--- src/rtl/pwm_burst_sequencer_pkg.sv ---
// pwm_seq_pkg: state encoding and default field widths for the PWM burst sequencer
package pwm_seq_pkg;
    localparam int _RAM_WIDTH = 32;
    localparam int CNT_WIDTH  = 16;
    typedef enum logic [2:0] {
        IDLE      = 3'd0,
        ISSUE     = 3'd1,
        WAIT_DONE = 3'd2,
        GAP       = 3'd3,
        DONE      = 3'd4
    } state_t;
endpackage

--- src/rtl/pwm_burst_sequencer_if.sv ---
// pwm_burst_sequencer_if: burst request/config, PWM-stage handshake and status bundle
interface pwm_burst_sequencer_if #(
    parameter int RW = pwm_seq_pkg::_RAM_WIDTH,
    parameter int CW = pwm_seq_pkg::CNT_WIDTH
);
    logic          start, abort, pulse_valid;
    logic          pulse_begin, busy, done, timeout_err;
    logic [RW-1:0] cfg_pulse_period, cfg_die_period, cfg_gap;
    logic [RW-1:0] pulse_period, die_period;
    logic [CW-1:0] cfg_burst_len, pulse_cnt;
    modport master (
        output start, abort, pulse_valid, cfg_pulse_period, cfg_die_period, cfg_gap, cfg_burst_len,
        input  pulse_begin, busy, done, timeout_err, pulse_period, die_period, pulse_cnt
    );
    modport slave (
        input  start, abort, pulse_valid, cfg_pulse_period, cfg_die_period, cfg_gap, cfg_burst_len,
        output pulse_begin, busy, done, timeout_err, pulse_period, die_period, pulse_cnt
    );
endinterface

--- src/rtl/pwm_burst_sequencer_gap_timer.sv ---
// pwm_gap_timer: loadable down-counter that parks at zero; paces gaps and the watchdog
module pwm_gap_timer #(
    parameter int W = 32
) (
    input  logic         io_clk,
    input  logic         rst_n,
    input  logic         load,
    input  logic         en,
    input  logic [W-1:0] load_value,
    output logic [W-1:0] value,
    output logic         zero
);
    // load wins over counting; the count stops once it reaches zero
    always_ff @(posedge io_clk or negedge rst_n)
        if (!rst_n) value <= '0;
        else if (load) value <= load_value;
        else if (en && !zero) value <= value - 1'b1;
    assign zero = (value == '0);
endmodule

--- src/rtl/pwm_burst_sequencer.sv ---
// pwm_burst_sequencer: issues pulse_begin strobes paced by pulse_valid; PWM_SEQ_TIMEOUT_EN adds a WAIT_DONE watchdog
module pwm_burst_sequencer
    import pwm_seq_pkg::*;
#(
    parameter int _RAM_WIDTH     = pwm_seq_pkg::_RAM_WIDTH,
    parameter int CNT_WIDTH      = pwm_seq_pkg::CNT_WIDTH,
    parameter int TIMEOUT_CYCLES = 1_000_000
) (
    input logic                  io_clk,
    input logic                  rst_n,
    pwm_burst_sequencer_if.slave bus
);
    state_t                  state, state_nx;
    logic [_RAM_WIDTH-1:0]   period_r, die_r, gap_r, gap_value;
    logic [CNT_WIDTH-1:0]    len_r, cnt_r, cnt_inc;
    logic                    accept, take_valid, gap_zero, wd_expire, timeout_r;

    assign accept     = state == IDLE && bus.start && !bus.abort;
    assign take_valid = state == WAIT_DONE && bus.pulse_valid && !bus.abort;
    assign cnt_inc    = cnt_r + 1'b1;

    pwm_gap_timer #(.W(_RAM_WIDTH)) u_gap (
        .io_clk(io_clk), .rst_n(rst_n),
        .load(state == WAIT_DONE && bus.pulse_valid), .en(state == GAP),
        .load_value(gap_r - 1'b1), .value(gap_value), .zero(gap_zero)
    );

`ifdef PWM_SEQ_TIMEOUT_EN
    localparam int WD_W = $clog2(TIMEOUT_CYCLES + 1);
    logic [WD_W-1:0] wd_value;
    logic            wd_zero;
    // reloaded in ISSUE so it restarts on every entry into WAIT_DONE
    pwm_gap_timer #(.W(WD_W)) u_wd (
        .io_clk(io_clk), .rst_n(rst_n),
        .load(state == ISSUE), .en(state == WAIT_DONE),
        .load_value(WD_W'(TIMEOUT_CYCLES - 1)), .value(wd_value), .zero(wd_zero)
    );
    assign wd_expire = state == WAIT_DONE && wd_zero && !bus.pulse_valid;
    // sticky watchdog flag, cleared by the next accepted start
    always_ff @(posedge io_clk or negedge rst_n)
        if (!rst_n) timeout_r <= 1'b0;
        else timeout_r <= accept ? 1'b0 : (wd_expire && !bus.abort) ? 1'b1 : timeout_r;
`else
    assign wd_expire = 1'b0;
    assign timeout_r = 1'b0;
`endif

    // state register
    always_ff @(posedge io_clk or negedge rst_n)
        if (!rst_n) state <= IDLE;
        else state <= state_nx;

    // next-state logic; abort overrides every transition
    always_comb begin
        state_nx = state;
        case (state)
            IDLE:      if (bus.start) state_nx = (bus.cfg_burst_len != '0) ? ISSUE : DONE;
            ISSUE:     state_nx = WAIT_DONE;
            WAIT_DONE: if (bus.pulse_valid) state_nx = (cnt_inc == len_r) ? DONE : (gap_r == '0) ? ISSUE : GAP;
                       else if (wd_expire) state_nx = IDLE;
            GAP:       if (gap_zero) state_nx = ISSUE;
            DONE:      state_nx = IDLE;
            default:   state_nx = IDLE;
        endcase
        if (bus.abort) state_nx = IDLE;
    end

    // burst registers: cfg latched on a non-empty start, completed-pulse counter
    always_ff @(posedge io_clk or negedge rst_n)
        if (!rst_n) begin
            period_r <= '0;
            die_r    <= '0;
            gap_r    <= '0;
            len_r    <= '0;
            cnt_r    <= '0;
        end else begin
            if (accept && bus.cfg_burst_len != '0) begin
                period_r <= bus.cfg_pulse_period;
                die_r    <= bus.cfg_die_period;
                gap_r    <= bus.cfg_gap;
                len_r    <= bus.cfg_burst_len;
            end
            if (accept) cnt_r <= '0;
            else if (take_valid) cnt_r <= cnt_inc;
        end

    // outputs decoded from the state register and the latched fields
    always_comb begin
        bus.pulse_begin  = state == ISSUE;
        bus.done         = state == DONE;
        bus.busy         = state != IDLE;
        bus.pulse_period = period_r;
        bus.die_period   = die_r;
        bus.pulse_cnt    = cnt_r;
        bus.timeout_err  = timeout_r;
    end
endmodule

--- src/flat_wrapper.sv ---
// flat-port wrapper written by rule: the top's interface ports become plain ports
module pwm_burst_sequencer_flat import pwm_seq_pkg::*;
#(
    parameter int _RAM_WIDTH     = pwm_seq_pkg::_RAM_WIDTH,
    parameter int CNT_WIDTH      = pwm_seq_pkg::CNT_WIDTH,
    parameter int TIMEOUT_CYCLES = 1_000_000
)
  (io_clk, rst_n, bus_start, bus_abort, bus_pulse_valid, bus_cfg_pulse_period, bus_cfg_die_period, bus_cfg_gap, bus_cfg_burst_len, bus_pulse_begin, bus_busy, bus_done, bus_timeout_err, bus_pulse_period, bus_die_period, bus_pulse_cnt);
  pwm_burst_sequencer_if #(.RW(32), .CW(16)) bus_i ();
  input logic io_clk;
  input logic rst_n;
  input wire logic [$bits(bus_i.start)-1:0] bus_start;
  input wire logic [$bits(bus_i.abort)-1:0] bus_abort;
  input wire logic [$bits(bus_i.pulse_valid)-1:0] bus_pulse_valid;
  input wire logic [$bits(bus_i.cfg_pulse_period)-1:0] bus_cfg_pulse_period;
  input wire logic [$bits(bus_i.cfg_die_period)-1:0] bus_cfg_die_period;
  input wire logic [$bits(bus_i.cfg_gap)-1:0] bus_cfg_gap;
  input wire logic [$bits(bus_i.cfg_burst_len)-1:0] bus_cfg_burst_len;
  output wire logic [$bits(bus_i.pulse_begin)-1:0] bus_pulse_begin;
  output wire logic [$bits(bus_i.busy)-1:0] bus_busy;
  output wire logic [$bits(bus_i.done)-1:0] bus_done;
  output wire logic [$bits(bus_i.timeout_err)-1:0] bus_timeout_err;
  output wire logic [$bits(bus_i.pulse_period)-1:0] bus_pulse_period;
  output wire logic [$bits(bus_i.die_period)-1:0] bus_die_period;
  output wire logic [$bits(bus_i.pulse_cnt)-1:0] bus_pulse_cnt;
  assign bus_i.start = bus_start;
  assign bus_i.abort = bus_abort;
  assign bus_i.pulse_valid = bus_pulse_valid;
  assign bus_i.cfg_pulse_period = bus_cfg_pulse_period;
  assign bus_i.cfg_die_period = bus_cfg_die_period;
  assign bus_i.cfg_gap = bus_cfg_gap;
  assign bus_i.cfg_burst_len = bus_cfg_burst_len;
  assign bus_pulse_begin = bus_i.pulse_begin;
  assign bus_busy = bus_i.busy;
  assign bus_done = bus_i.done;
  assign bus_timeout_err = bus_i.timeout_err;
  assign bus_pulse_period = bus_i.pulse_period;
  assign bus_die_period = bus_i.die_period;
  assign bus_pulse_cnt = bus_i.pulse_cnt;
  pwm_burst_sequencer #(._RAM_WIDTH(_RAM_WIDTH), .CNT_WIDTH(CNT_WIDTH), .TIMEOUT_CYCLES(TIMEOUT_CYCLES)) u_core (.io_clk(io_clk), .rst_n(rst_n), .bus(bus_i));
endmodule
--- config.mk ---
export PLATFORM = ihp-sg13g2
export DESIGN_NAME = pwm_burst_sequencer_flat
export DESIGN_NICKNAME = d
export VERILOG_FILES = /design/src/rtl/pwm_burst_sequencer_pkg.sv /design/src/rtl/pwm_burst_sequencer_if.sv /design/src/rtl/pwm_burst_sequencer_gap_timer.sv /design/src/rtl/pwm_burst_sequencer.sv /design/src/flat_wrapper.sv
export SDC_FILE = /design/constraint.sdc
export NUM_CORES = 1
export LEC_CHECK = 0
export BUFFER_PORTS_ARGS = -buffer_cell sg13g2_buf_2
export CORE_MARGIN = 20
export CORE_UTILIZATION = 32
export CTS_CLUSTER_DIAMETER = 100
export DETAILED_ROUTE_END_ITERATION = 10
export GPL_ROUTABILITY_DRIVEN = 1
export MAX_ROUTING_LAYER = Metal4
export PLACE_DENSITY = 0.51
export SLEW_MARGIN = 20
export SYNTH_ARGS = -nofsm -noshare
export SYNTH_HDL_FRONTEND = slang
export SYNTH_SLANG_ARGS = --single-unit
export TNS_END_PERCENT = 30
--- constraint.sdc ---
create_clock -name io_clk -period 1.45 [get_ports io_clk]
set_input_delay 0.29 -clock io_clk [delete_from_list [all_inputs] [get_ports io_clk]]
set_output_delay 0.29 -clock io_clk [all_outputs]
set_load 0.1 [all_outputs]
## Yosys cells after proc, flatten, opt, wreduce, memory -nomap -nowiden

Cells that the tools add are included.

- Add/subtract/negate cells: 3
- Reductions and logical operators: 16
- Multiplexer cells: 12
- Equal/unequal tests: 8

Operators with widths:

| operator | count |
|---|---|
| $logic_not 32->1 | 2 |
| $mux 32 | 2 |
| $sub 32x1->32 const B | 2 |
| $mux 16 | 2 |
| $mux 3 | 6 |
| $add 16x1->16 const B | 1 |
| $eq 16x16->1 | 1 |
| $reduce_bool 16->1 | 1 |
| $pmux 3 s4 | 1 |
| $eq 3x2->1 const B | 2 |
| $logic_and 1x1->1 | 6 |
| $ne 3x3->1 const B | 2 |
| $reduce_bool 2->1 | 2 |
| $eq 3x1->1 const B | 1 |
| $eq 3x3->1 const B | 1 |
| $logic_not 3->1 | 1 |
| $ne 3x2->1 const B | 1 |
| $reduce_and 3->1 | 1 |
| $reduce_bool 3->1 | 1 |
| $logic_not 1->1 | 2 |
| $mux 2 | 1 |

- Bits in registers: 163
- Output and inout bits: 84

## Depth between registers and ports, before layout

Gate-level depths: netlist of run 1.

- Depth after elaboration: 6
- Mapped depth: 11
- Gate-level depth less buffers: 7

## Cells and area by module

A second synthesis of run 1 with hierarchy kept.

- Cells, all modules: 786
- Area total of the unflattened synthesis: 15104.5 um^2

By module, submodules not included:

| module | cells an instance | area each (um^2) | instances |
|---|---|---|---|
| pwm_burst_sequencer | 539 | 11381.7 | 1 |
| pwm_gap_timer | 247 | 3722.8 | 1 |

## Worst setup path before layout of run 1

No wires, ideal clock.

- Kind: register to register
- Start: reg u_core.cnt_r[5], in the netlist u_core.bus.pulse_cnt[5]
- End: reg u_core.state[2]
- Data required time: 1.323 ns
- Arrival: 1.808 ns
- Setup time: 0.127 ns
- Buffers on the path: 1
- Path slack: -0.485 ns
- Cell stages (with the launch flop): 9
- Period minus slack after synthesis: 1.935 ns
- Cell sequence: dfrbpq_1 -> buf_2 -> nand4_1 -> nor4_1 -> mux2_1 -> a21oi_1 -> nand4_1 -> or3_1 -> a21oi_1

- Longest elaborated chain between the ends: 6

RTL lines:

| what | RTL line | RTL |
|---|---|---|
| start: declaration | pwm_burst_sequencer.sv:15 | `logic [CNT_WIDTH-1:0] len_r, cnt_r, cnt_inc;` |
| start signal: assignment | pwm_burst_sequencer.sv:84 | `else if (take_valid) cnt_r <= cnt_inc;` |
| $add 16x1->16 | pwm_burst_sequencer.sv:20 | `assign cnt_inc = cnt_r + 1'b1;` |
| $eq 16x16->1 | pwm_burst_sequencer.sv:59 | `WAIT_DONE: if (bus.pulse_valid) state_nx = (cnt_inc == len_r) ? DONE : (gap_r == '0) ? ISSUE : GAP;` |
| $mux 3 (2 in series) | pwm_burst_sequencer.sv:59 |  |
| $pmux 3 s4 | pwm_burst_sequencer.sv:56 | `case (state)` |
| $mux 3 | pwm_burst_sequencer.sv:65 | `if (bus.abort) state_nx = IDLE;` |
| end signal: assignment | pwm_burst_sequencer.sv:51 | `else state <= state_nx;` |
| end: declaration | pwm_burst_sequencer.sv:13 | `state_t state, state_nx;` |

Every way passes these cells. The select of a mux whose other input is x is not followed.
A chain may end at the register's enable or synchronous reset.

## Final worst setup path of run 1

- Start: reg u_core.gap_r[4]
- End: reg u_core.u_gap.value[26]

- Longest elaborated chain between the ends: 2

RTL lines:

| what | RTL line | RTL |
|---|---|---|
| start: declaration | pwm_burst_sequencer.sv:14 | `logic [_RAM_WIDTH-1:0] period_r, die_r, gap_r, gap_value;` |
| start signal: assignment | pwm_burst_sequencer.sv:80 | `gap_r <= bus.cfg_gap;` |
| $sub 32x1->32 | pwm_burst_sequencer.sv:25 | `.load_value(gap_r - 1'b1), .value(gap_value), .zero(gap_zero)` |
| $mux 32 | pwm_burst_sequencer_gap_timer.sv:16 | `else if (load) value <= load_value;` |
| end signal: assignment | pwm_burst_sequencer_gap_timer.sv:16 |  |
| end signal: assignment | pwm_burst_sequencer_gap_timer.sv:17 | `else if (en && !zero) value <= value - 1'b1;` |
| end: declaration | pwm_burst_sequencer_gap_timer.sv:10 | `output logic [W-1:0] value,` |

Every way passes these cells.

==> flow_summary.ini, run 1 <==
[outcome]
status = complete, but fails checks
violations = max-fanout violations, negative setup slack

[yosys]
ys_seq_area_share_pct = 53.71
syn_area_um2 = 14870
yosysTopAreaCell = dfrbpq_1
yosysMostFrequentCell = dfrbpq_1
synth_area_leaders = dfrbpq_1, mux2_1, o21ai_1
synth-seq-cells = 163
ys_top_cells_by_count = dfrbpq_1, mux2_1, o21ai_1
synthesis.nets = 876
synth_ff_type = dfrbpq_1
ys.warnings.count = 1
synth_top_cell_area_share_pct = 53.71
synthDistinctLibCells = 34
postSynthCellCount = 759
syn_avg_cell_area_um2 = 19.59

[floorplanning]
taps = 0
coreArea_um2 = 45520
dieArea_um2 = 65300
std_cell_rows = 56
start_util_pct = 32.66
io_pins = 201
die_w_um = 255.5
die_h_um = 255.5

[detailed_routing]
viasPerCell = 5.705
wl_metal4_um = 157
vias = 6926
wirelength_um = 35390
metal3WireLength_um = 15500
drt_iter0_markers = 271
drc = 0
wire_per_inst_um = 29.15
first_pass_iters = 4
ant_nets = 0
wl_metal2_um = 19730

[final_layout]
finalNetCount = 1326
seqCellArea_um2 = 8011
area_growth_pct = 35.21
multi_input_area_um2 = 6378
n_fill_cell = 2750
utilization_pct = 44.16
diodes = 0
drive_gt1_share_pct = 30.31

[clock_tree]
htree_num_levels = 5
postCtsHoldBufs = 0
cts_root_buffer = buf_8
cts_tree = done
insertion_delay_ns = 0.37
numClockSinks = 163
cts_buffer_depth = 3
clk_pin_slew_ns = 0.03
numCtsBuffers = 49

[sta]
worst_slack_ns = -0.09232
clock_skew_ns = 0.01779
worst_pin_slew_ns = 0.2872
fmax_mhz = 648.4
fin_crit_sh_pct = 106.4
maxSlewHeadroom_pct = 88.55
layout_min_cycle_time_ns = 1.542
hold_viol = 0
slew_violations = 0
drv_fanout = 1
rsz0062_at_grt = yes
setup_viol = 17

[grt]
grt_pass1_wl_um = 53130
antenna_found_initial = 0
grt_usage_pct = 9.820
grt_pass1_vias = 7696
grt-ovfl-total = 0
grt_max_degree = 17

[place]
io_buffers = 199
dp_hpwl_um = 28020
gp_congestion = 0.6956

[worst_setup_path]
arrival_ns = 1.77
timing.critical_path.required_ns = 1.68
cp-end-kind = flop
start_kind = flop
reg2reg_from = u_core.gap_r[4]
crit_start = u_core.gap_r[4]
worstSetupPathType = reg2reg
worstPathMaxFanout = 5

[pwr]
power_mw = 19.92
ir_drop_uv = 13260
p_per_area_nw_per_um2 = 991.2
p_leak_nw = 1722

[min_path]
hold_path.startpoint = bus_cfg_gap[29]
hp-class = in2reg

[job]
drv_cap = 0
## path summary, 6_finish.rpt
path | to | cells after the start | slack (ns)
min in group asynchronous | u_core.gap_r[27] | 1 | 0.22
worst min register to register | u_core.u_gap.value[20] | 2 | 0.31
worst min-delay path | u_core.gap_r[29] | 3 | 0.09
worst max register to register | u_core.u_gap.value[26] | 8 | -0.09
worst max-delay path | u_core.u_gap.value[26] | 8 | -0.09
max in group asynchronous | u_core.len_r[4] | 3 | 0.74
## area by class of cell
type                            count  share of cell area, %
Inverter                           19                 0.5145
Clock buffer                       53                  7.627
Timing Repair Buffer              450                  20.16
Clock inverter                      3                0.08123
Sequential cell                   163                  39.85
Tie cell                            1                0.03610
Multi-Input combinational cell    525                  31.73
## logic make-up after synthesis
kind of cell / synth area share, %
AO/OA/AOI/OAI: 7.637
XOR/XNOR: 4.394
buffers and inverters: 4.223
flip-flops: 53.71
multiplexers: 13.91
other: 0.04882
AND/OR/NAND/NOR: 16.07
## per-layer routing
| layer | part of all wire [%] | up-vias | global-route usage, % |
|---|---|---|---|
| Metal1 | - | 3724 | - |
| Metal2 | 56 | 3164 | 17.45 |
| Metal3 | 44 | 38 | 11.53 |
| Metal4 | 0.44 | 0 | 0 |
| Metal5 | 0 | - | - |
## state kept, by name (all words and copies together) (netlist names)
signal,count
u_core.bus.die_period,32
u_core.bus.pulse_cnt,16
u_core.bus.pulse_period,32
u_core.gap_r,32
u_core.len_r,16
u_core.state,3
u_core.u_gap.value,32
## timing repair
| item | CTS | global route |
|---|---|---|
| setup buffers | 13 | 10 |
| pin swaps | 28 | 24 |
| endpoints found under the setup margin | 38 | 49 |
| endpoints found under the hold margin | 0 | 0 |
| gates resized for setup | 24 | 24 |
## critical path, stage by stage, from the launching register on
cell and delay (ns):
dfrbpq_1 0.18, nor4_2 0.19, and4_2 0.25, nand4_1 0.12, buf_4 0.11, a22oi_1 0.14
nand3b_1 0.18, xor2_1 0.14, o21ai_1 0.08
## cells in the final DEF (no fill, tap or decap), drive strengths merged
cell type / instances
nand4: 14
nor2: 31
tielo: 1
nand2b: 22
a21oi: 28
nor2b: 15
nand2: 51
and4: 4
nand3: 17
or3: 3
and3: 4
buf: 503
a21o: 6
or2: 7
a221oi: 6
nor4: 27
nand3b: 6
nor3: 32
and2: 11
or4: 5
dfrbpq: 163
a22oi: 11
xnor2: 20
inv: 22
xor2: 25
o21ai: 66
mux2: 114
## report_power, final
group          total, mW  switching (mW)  internal (mW)
Sequential          9.00           0.666           8.34
Combinational       6.07            4.01           2.06
Clock               4.85            1.54           3.31
Total               19.9            6.21           13.7
## metrics by stage
step	area [um2]	std cells	hold WS [ns]	setup WS [ns]	TNS, ns
5_1_grt	20100	1214	0.04096	-0.2806	-5.206
6_report	20100	1214	0.09222	-0.09232	-0.8493
4_1_cts	19920	1204	0.07489	-0.1122	-0.8478
2_1_floorplan	14940	759	0.2796	-0.2194	-0.6163
3_3_place_gp	18140	1135	0.3009	-0.1312	-7.749
3_5_place_dp	18140	1135	0.3053	-0.1538	-11.23
No activity file was read; power rests on OpenSTA's default activity.
==> run 2: changes to the inputs <==
Settings changed: PLACE_DENSITY 0.51 to 0.49.
Clock period 1.45 ns to 2 ns, I/O delays scaled along.
==> flow_summary.ini, run 2 (synthesis results as in run 1) <==
[outcome]
status = complete, but fails checks
violations = max-fanout violations

[floorplanning]
die_w_um = 255.5
start_util_pct = 32.66
die_h_um = 255.5
dieArea_um2 = 65300
taps = 0
coreArea_um2 = 45520
std_cell_rows = 56
io_pins = 201

[place]
gp_congestion = 0.7013
dp_hpwl_um = 26870
placed_area_um2 = 16910
io_buffers = 199
dp_cells = 1005

[sta]
setup_viol = 0
worst_pin_slew_ns = 0.3371
clock_skew_ns = 0.009091
layout_min_cycle_time_ns = 1.770
slew_violations = 0
fmax_mhz = 564.9
rsz0062_at_grt = no
hold_viol = 0
fin_setup_tns_ns = 0
drv_fanout = 1
maxSlewHeadroom_pct = 86.55
fin_crit_sh_pct = 88.51

[clock_tree]
numClockSinks = 163
cts_root_buffer = buf_8
cts-resized-gates = 0
insertion_delay_ns = 0.37
htree_num_levels = 5
numCtsBuffers = 49
cts_buffer_depth = 3
postCtsHoldBufs = 0
post-cts-setup-buffers = 0
clk_pin_slew_ns = 0.03
cts_tree = done

[pwr]
p_per_area_nw_per_um2 = 764.6
internal-power_mw = 9.715
p_sw_mw = 4.375
p_clk_share_pct = 24.6
switching_share_pct = 31.04
pwr-share-comb_pct = 28.1
ir_drop_uv = 8486
pwr-share-seq_pct = 47.4
p_leak_nw = 1808

[grt]
grt-ovfl-total = 0
grt_use_metal3_pct = 11.20
grt_pass1_vias = 7040
grt_usage_pct = 9.503
grtUsagemetal2_pct = 16.83
grt_pass1_wl_um = 50640
antenna_found_initial = 0
metal4_usage_pct = 0
grt.busiest_layer = Metal2
grt_max_degree = 17

[detailed_routing]
viasPerCell = 6.058
first_pass_iters = 4
drc = 0
wirelength_um = 33650
vias = 6403
drt_iter0_markers = 224
ant_nets = 0
wire_per_inst_um = 31.84

[final_layout]
final_cell_mix = buf_2, dfrbpq_1, mux2_1
area_growth_pct = 23.97
final_cells = 1057
final_common_cell = buf_2
diodes = 0
fin_area_um2 = 18430
finalNetCount = 1173
drive_gt1_share_pct = 25.73
n_fill_cell = 2811

[worst_setup_path]
start_kind = flop
arrival_ns = 2.01
worstPathMaxFanout = 8
timing.critical_path.required_ns = 2.24
worstSetupPathType = reg2reg
cp-end-kind = flop

[job]
drv_cap = 0

[min_path]
hp-class = in2reg
-- run 2: cell count changes in the layout (fill, tap and decap cells not counted), sizes merged --
cell  change
buf     -157
-- run 2: layer usage --
layer	wire length, um	up-vias	part of all wire, %
Metal2	18070	2936	54
Metal1	-	3410	-
Metal5	0	-	0
Metal4	356	0	1.1
Metal3	15220	57	45
-- run 2: per-stage QoR --
step | setup WS (ns) | hold WS [ns] | utilization (%) | power [mW]
finish | 0.2297 | 0.1952 | 40.49 | 14.09
CTS | 0.1889 | 0.1621 | 40.49 | 14.21
floorplan | 0.06489 | 0.2796 | - | 9.713
detailed placement | 0.04869 | 0.3051 | 37.15 | 10.70
global route | 0.01156 | 0.1456 | 40.49 | 14.68
global placement | 0.08401 | 0.3053 | 37.15 | 10.71
-- run 2: critical path, cell delays in order, from the launching register on --
cell	delay (ns)
dfrbpq_1	0.27
nand3_1	0.30
nor4_2	0.34
xnor2_1	0.16
o21ai_1	0.08
or4_1	0.26
or3_1	0.15
a21oi_1	0.08
-- run 2: path summary, 6_finish.rpt --
path / startpoint / end / slack, ns / cells past startpoint
max in group asynchronous: rst_n / u_core.bus.pulse_period[11] / 1.10 / 4
min: bus_cfg_gap[15] / u_core.gap_r[15] / 0.20 / 3
min reg2reg: u_core.u_gap.value[20] / u_core.u_gap.value[20] / 0.31 / 2
max reg2reg: u_core.bus.pulse_cnt[1] / u_core.state[2] / 0.23 / 7
max: u_core.bus.pulse_cnt[1] / u_core.state[2] / 0.23 / 7
min in group asynchronous: rst_n / u_core.len_r[0] / 0.33 / 1
-- run 2: area by class of cell --
class                      count  area, um2  share of cell area, %
tie                            1      7.258                0.03938
clock buffer                  49       1504                  8.161
multi-input combinational    525       6247                  33.89
clock inverter                 3      16.33                0.08860
timing repair buffer         297       2567                  13.93
inverter                      19      103.4                 0.5611
sequential                   163       7985                  43.33
-- run 2: power groups by stage --
stage               combinational, mW  clock (mW)  sequential [mW]
CTS                              3.98        3.53             6.70
global placement                 3.97           0             6.73
finish                           3.95        3.46             6.67
global route                     4.19        3.68             6.81
detailed placement               3.98           0             6.72
floorplan                        1.40           0             8.32
==> run 3: changes to the inputs <==
Settings changed: CORE_UTILIZATION 32 to 35, PLACE_DENSITY 0.49 to 0.53.
==> flow_summary.ini, run 3 (synthesis results as in run 1) <==
[place]
io_buffers = 199
gp_congestion = 0.7263
pre_cts_ws_ns = 0.1673
dp_hpwl_um = 26510

[grt]
antenna_found_initial = 0
grt_max_degree = 17
grt_pass1_wl_um = 50750
grt-ovfl-total = 0
grt_pass1_vias = 7151
grt_usage_pct = 10.09

[pwr]
ir_drop_uv = 13670
p_leak_nw = 1538
pwr-share-comb_pct = 28.3
p_per_area_nw_per_um2 = 759.6
pwr-share-seq_pct = 47.2
p_sw_mw = 4.367
internal-power_mw = 9.747
p_clk_share_pct = 24.6
switching_share_pct = 30.94

[floorplanning]
start_util_pct = 36.04
die_h_um = 246.1
std_cell_rows = 53
coreArea_um2 = 41250
die_w_um = 246.1
taps = 0
dieArea_um2 = 60570
io_pins = 201

[sta]
setup_viol = 0
fin_setup_tns_ns = 0
worst_pin_slew_ns = 0.3638
maxSlewHeadroom_pct = 85.49
clock_skew_ns = 0.005821
hold_viol = 0
worst_slack_ns = 0.2247
fmax_mhz = 563.3
layout_min_cycle_time_ns = 1.775
slew_violations = 0
drv_fanout = 1
fin_crit_sh_pct = 88.77
rsz0062_at_grt = no

[worst_setup_path]
timing.critical_path.required_ns = 2.23
r2r_slack_ns = 0.22
cp-end-kind = flop
start_kind = flop
arrival_ns = 2.01
worstSetupPathType = reg2reg
worstPathMaxFanout = 8
reg2reg_from = u_core.bus.pulse_cnt[1]
cp_top_family = simple AND/OR/NAND/NOR gates
reg2reg_depth = 7
crit_chain = nand3_1 > nor4_2 > xnor2_1 > o21ai_1 > or4_1 > or3_1 > a21oi_1
r2r_end = u_core.state[2]
crit_path_max_incr_delay_ns = 0.35
path_buf_inv = 0
cp_slowest_cell = nand3_1

[clock_tree]
post-cts-setup-buffers = 0
cts-resized-gates = 0
numCtsBuffers = 49
cts_tree = done
cts_root_buffer = buf_8
htree_num_levels = 5
postCtsHoldBufs = 0
clk_pin_slew_ns = 0.03
insertion_delay_ns = 0.37
cts_buffer_depth = 3
numClockSinks = 163

[outcome]
status = complete, but fails checks
violations = max-fanout violations

[final_layout]
final_common_cell = buf_2
final_cell_mix = buf_2, dfrbpq_1, mux2_1
drive_gt1_share_pct = 27.17
diodes = 0
finalNetCount = 1176
area_growth_pct = 24.99

[job]
drv_cap = 0

[detailed_routing]
wire_per_inst_um = 31.44
ant_nets = 0
first_pass_iters = 4
drc = 0
vias = 6440
drt_iter0_markers = 326
viasPerCell = 6.075
wirelength_um = 33320

[min_path]
hold_path.startpoint = bus_cfg_gap[30]
hp-class = in2reg
min_to = u_core.gap_r[30]
worstHoldPathCells = 3
## run 3: cell types whose count changed in the layout (fill, tap and decap cells not counted)
| cell | previous run | this run |
|---|---|---|
| buf_1 | 87 | 74 |
| buf_4 | 3 | 11 |
| buf_2 | 206 | 210 |
| buf_8 | 34 | 38 |
## run 3: final cells by class
cell class | count | area [um2]
Multi-Input combinational cell | 525 | 6247
Inverter | 19 | 103.4
Fill cell | 2451 | 22670
Clock inverter | 3 | 16.33
Tie cell | 1 | 7.258
Timing Repair Buffer | 300 | 2720
Sequential cell | 163 | 7985
Clock buffer | 49 | 1504
## run 3: worst max-delay path by stage
stage	startpoint	depth (start not counted)	end	slack [ns]
2_1_floorplan	u_core.bus.pulse_cnt[5]	8	u_core.state[2]	0.06
3_3_place_gp	bus_abort	8	u_core.bus.die_period[30]	0.20
3_5_place_dp	bus_abort	8	u_core.bus.die_period[28]	0.17
4_1_cts	u_core.bus.pulse_cnt[1]	7	u_core.state[2]	0.20
5_1_grt	u_core.u_gap.value[4]	7	u_core.u_gap.value[30]	0.05
6_report	u_core.bus.pulse_cnt[1]	7	u_core.state[2]	0.22
## run 3: stage by stage
| stage | area, um2 | total power [mW] | hold WS (ns) | util (%) | std cells |
|---|---|---|---|---|---|
| 2_1_floorplan | 14870 | 9.713 | 0.2796 | - | 759 |
| 3_3_place_gp | 17060 | 10.69 | 0.3041 | 41.36 | 1008 |
| 3_5_place_dp | 17060 | 10.71 | 0.2984 | 41.36 | 1008 |
| 4_1_cts | 18580 | 14.22 | 0.1655 | 45.05 | 1060 |
| 5_1_grt | 18580 | 14.66 | 0.1749 | 45.05 | 1060 |
| 6_report | 18580 | 14.12 | 0.2075 | 45.05 | 1060 |
## run 3: power by group through the flow
stage,clock [mW],sequential [mW],combinational (mW)
floorplan,0,8.32,1.40
global placement,0,6.70,4.00
detailed placement,0,6.69,4.02
CTS,3.53,6.67,4.02
global route,3.68,6.78,4.20
finish,3.47,6.66,3.99
## run 3: tightest hold or removal path: cells and delay by family
family          cells  cell delay (ns)
buf+inv             1             0.07
compound gates      1             0.04
simple gates        1             0.03
## run 3: routing by layer
| layer | vias up | global-route usage, % | wire [um] |
|---|---|---|---|
| Metal1 | 3417 | - | - |
| Metal2 | 2970 | 17.35 | 17490 |
| Metal3 | 53 | 12.31 | 15500 |
| Metal4 | 0 | 0 | 330 |
| Metal5 | - | - | 0 |
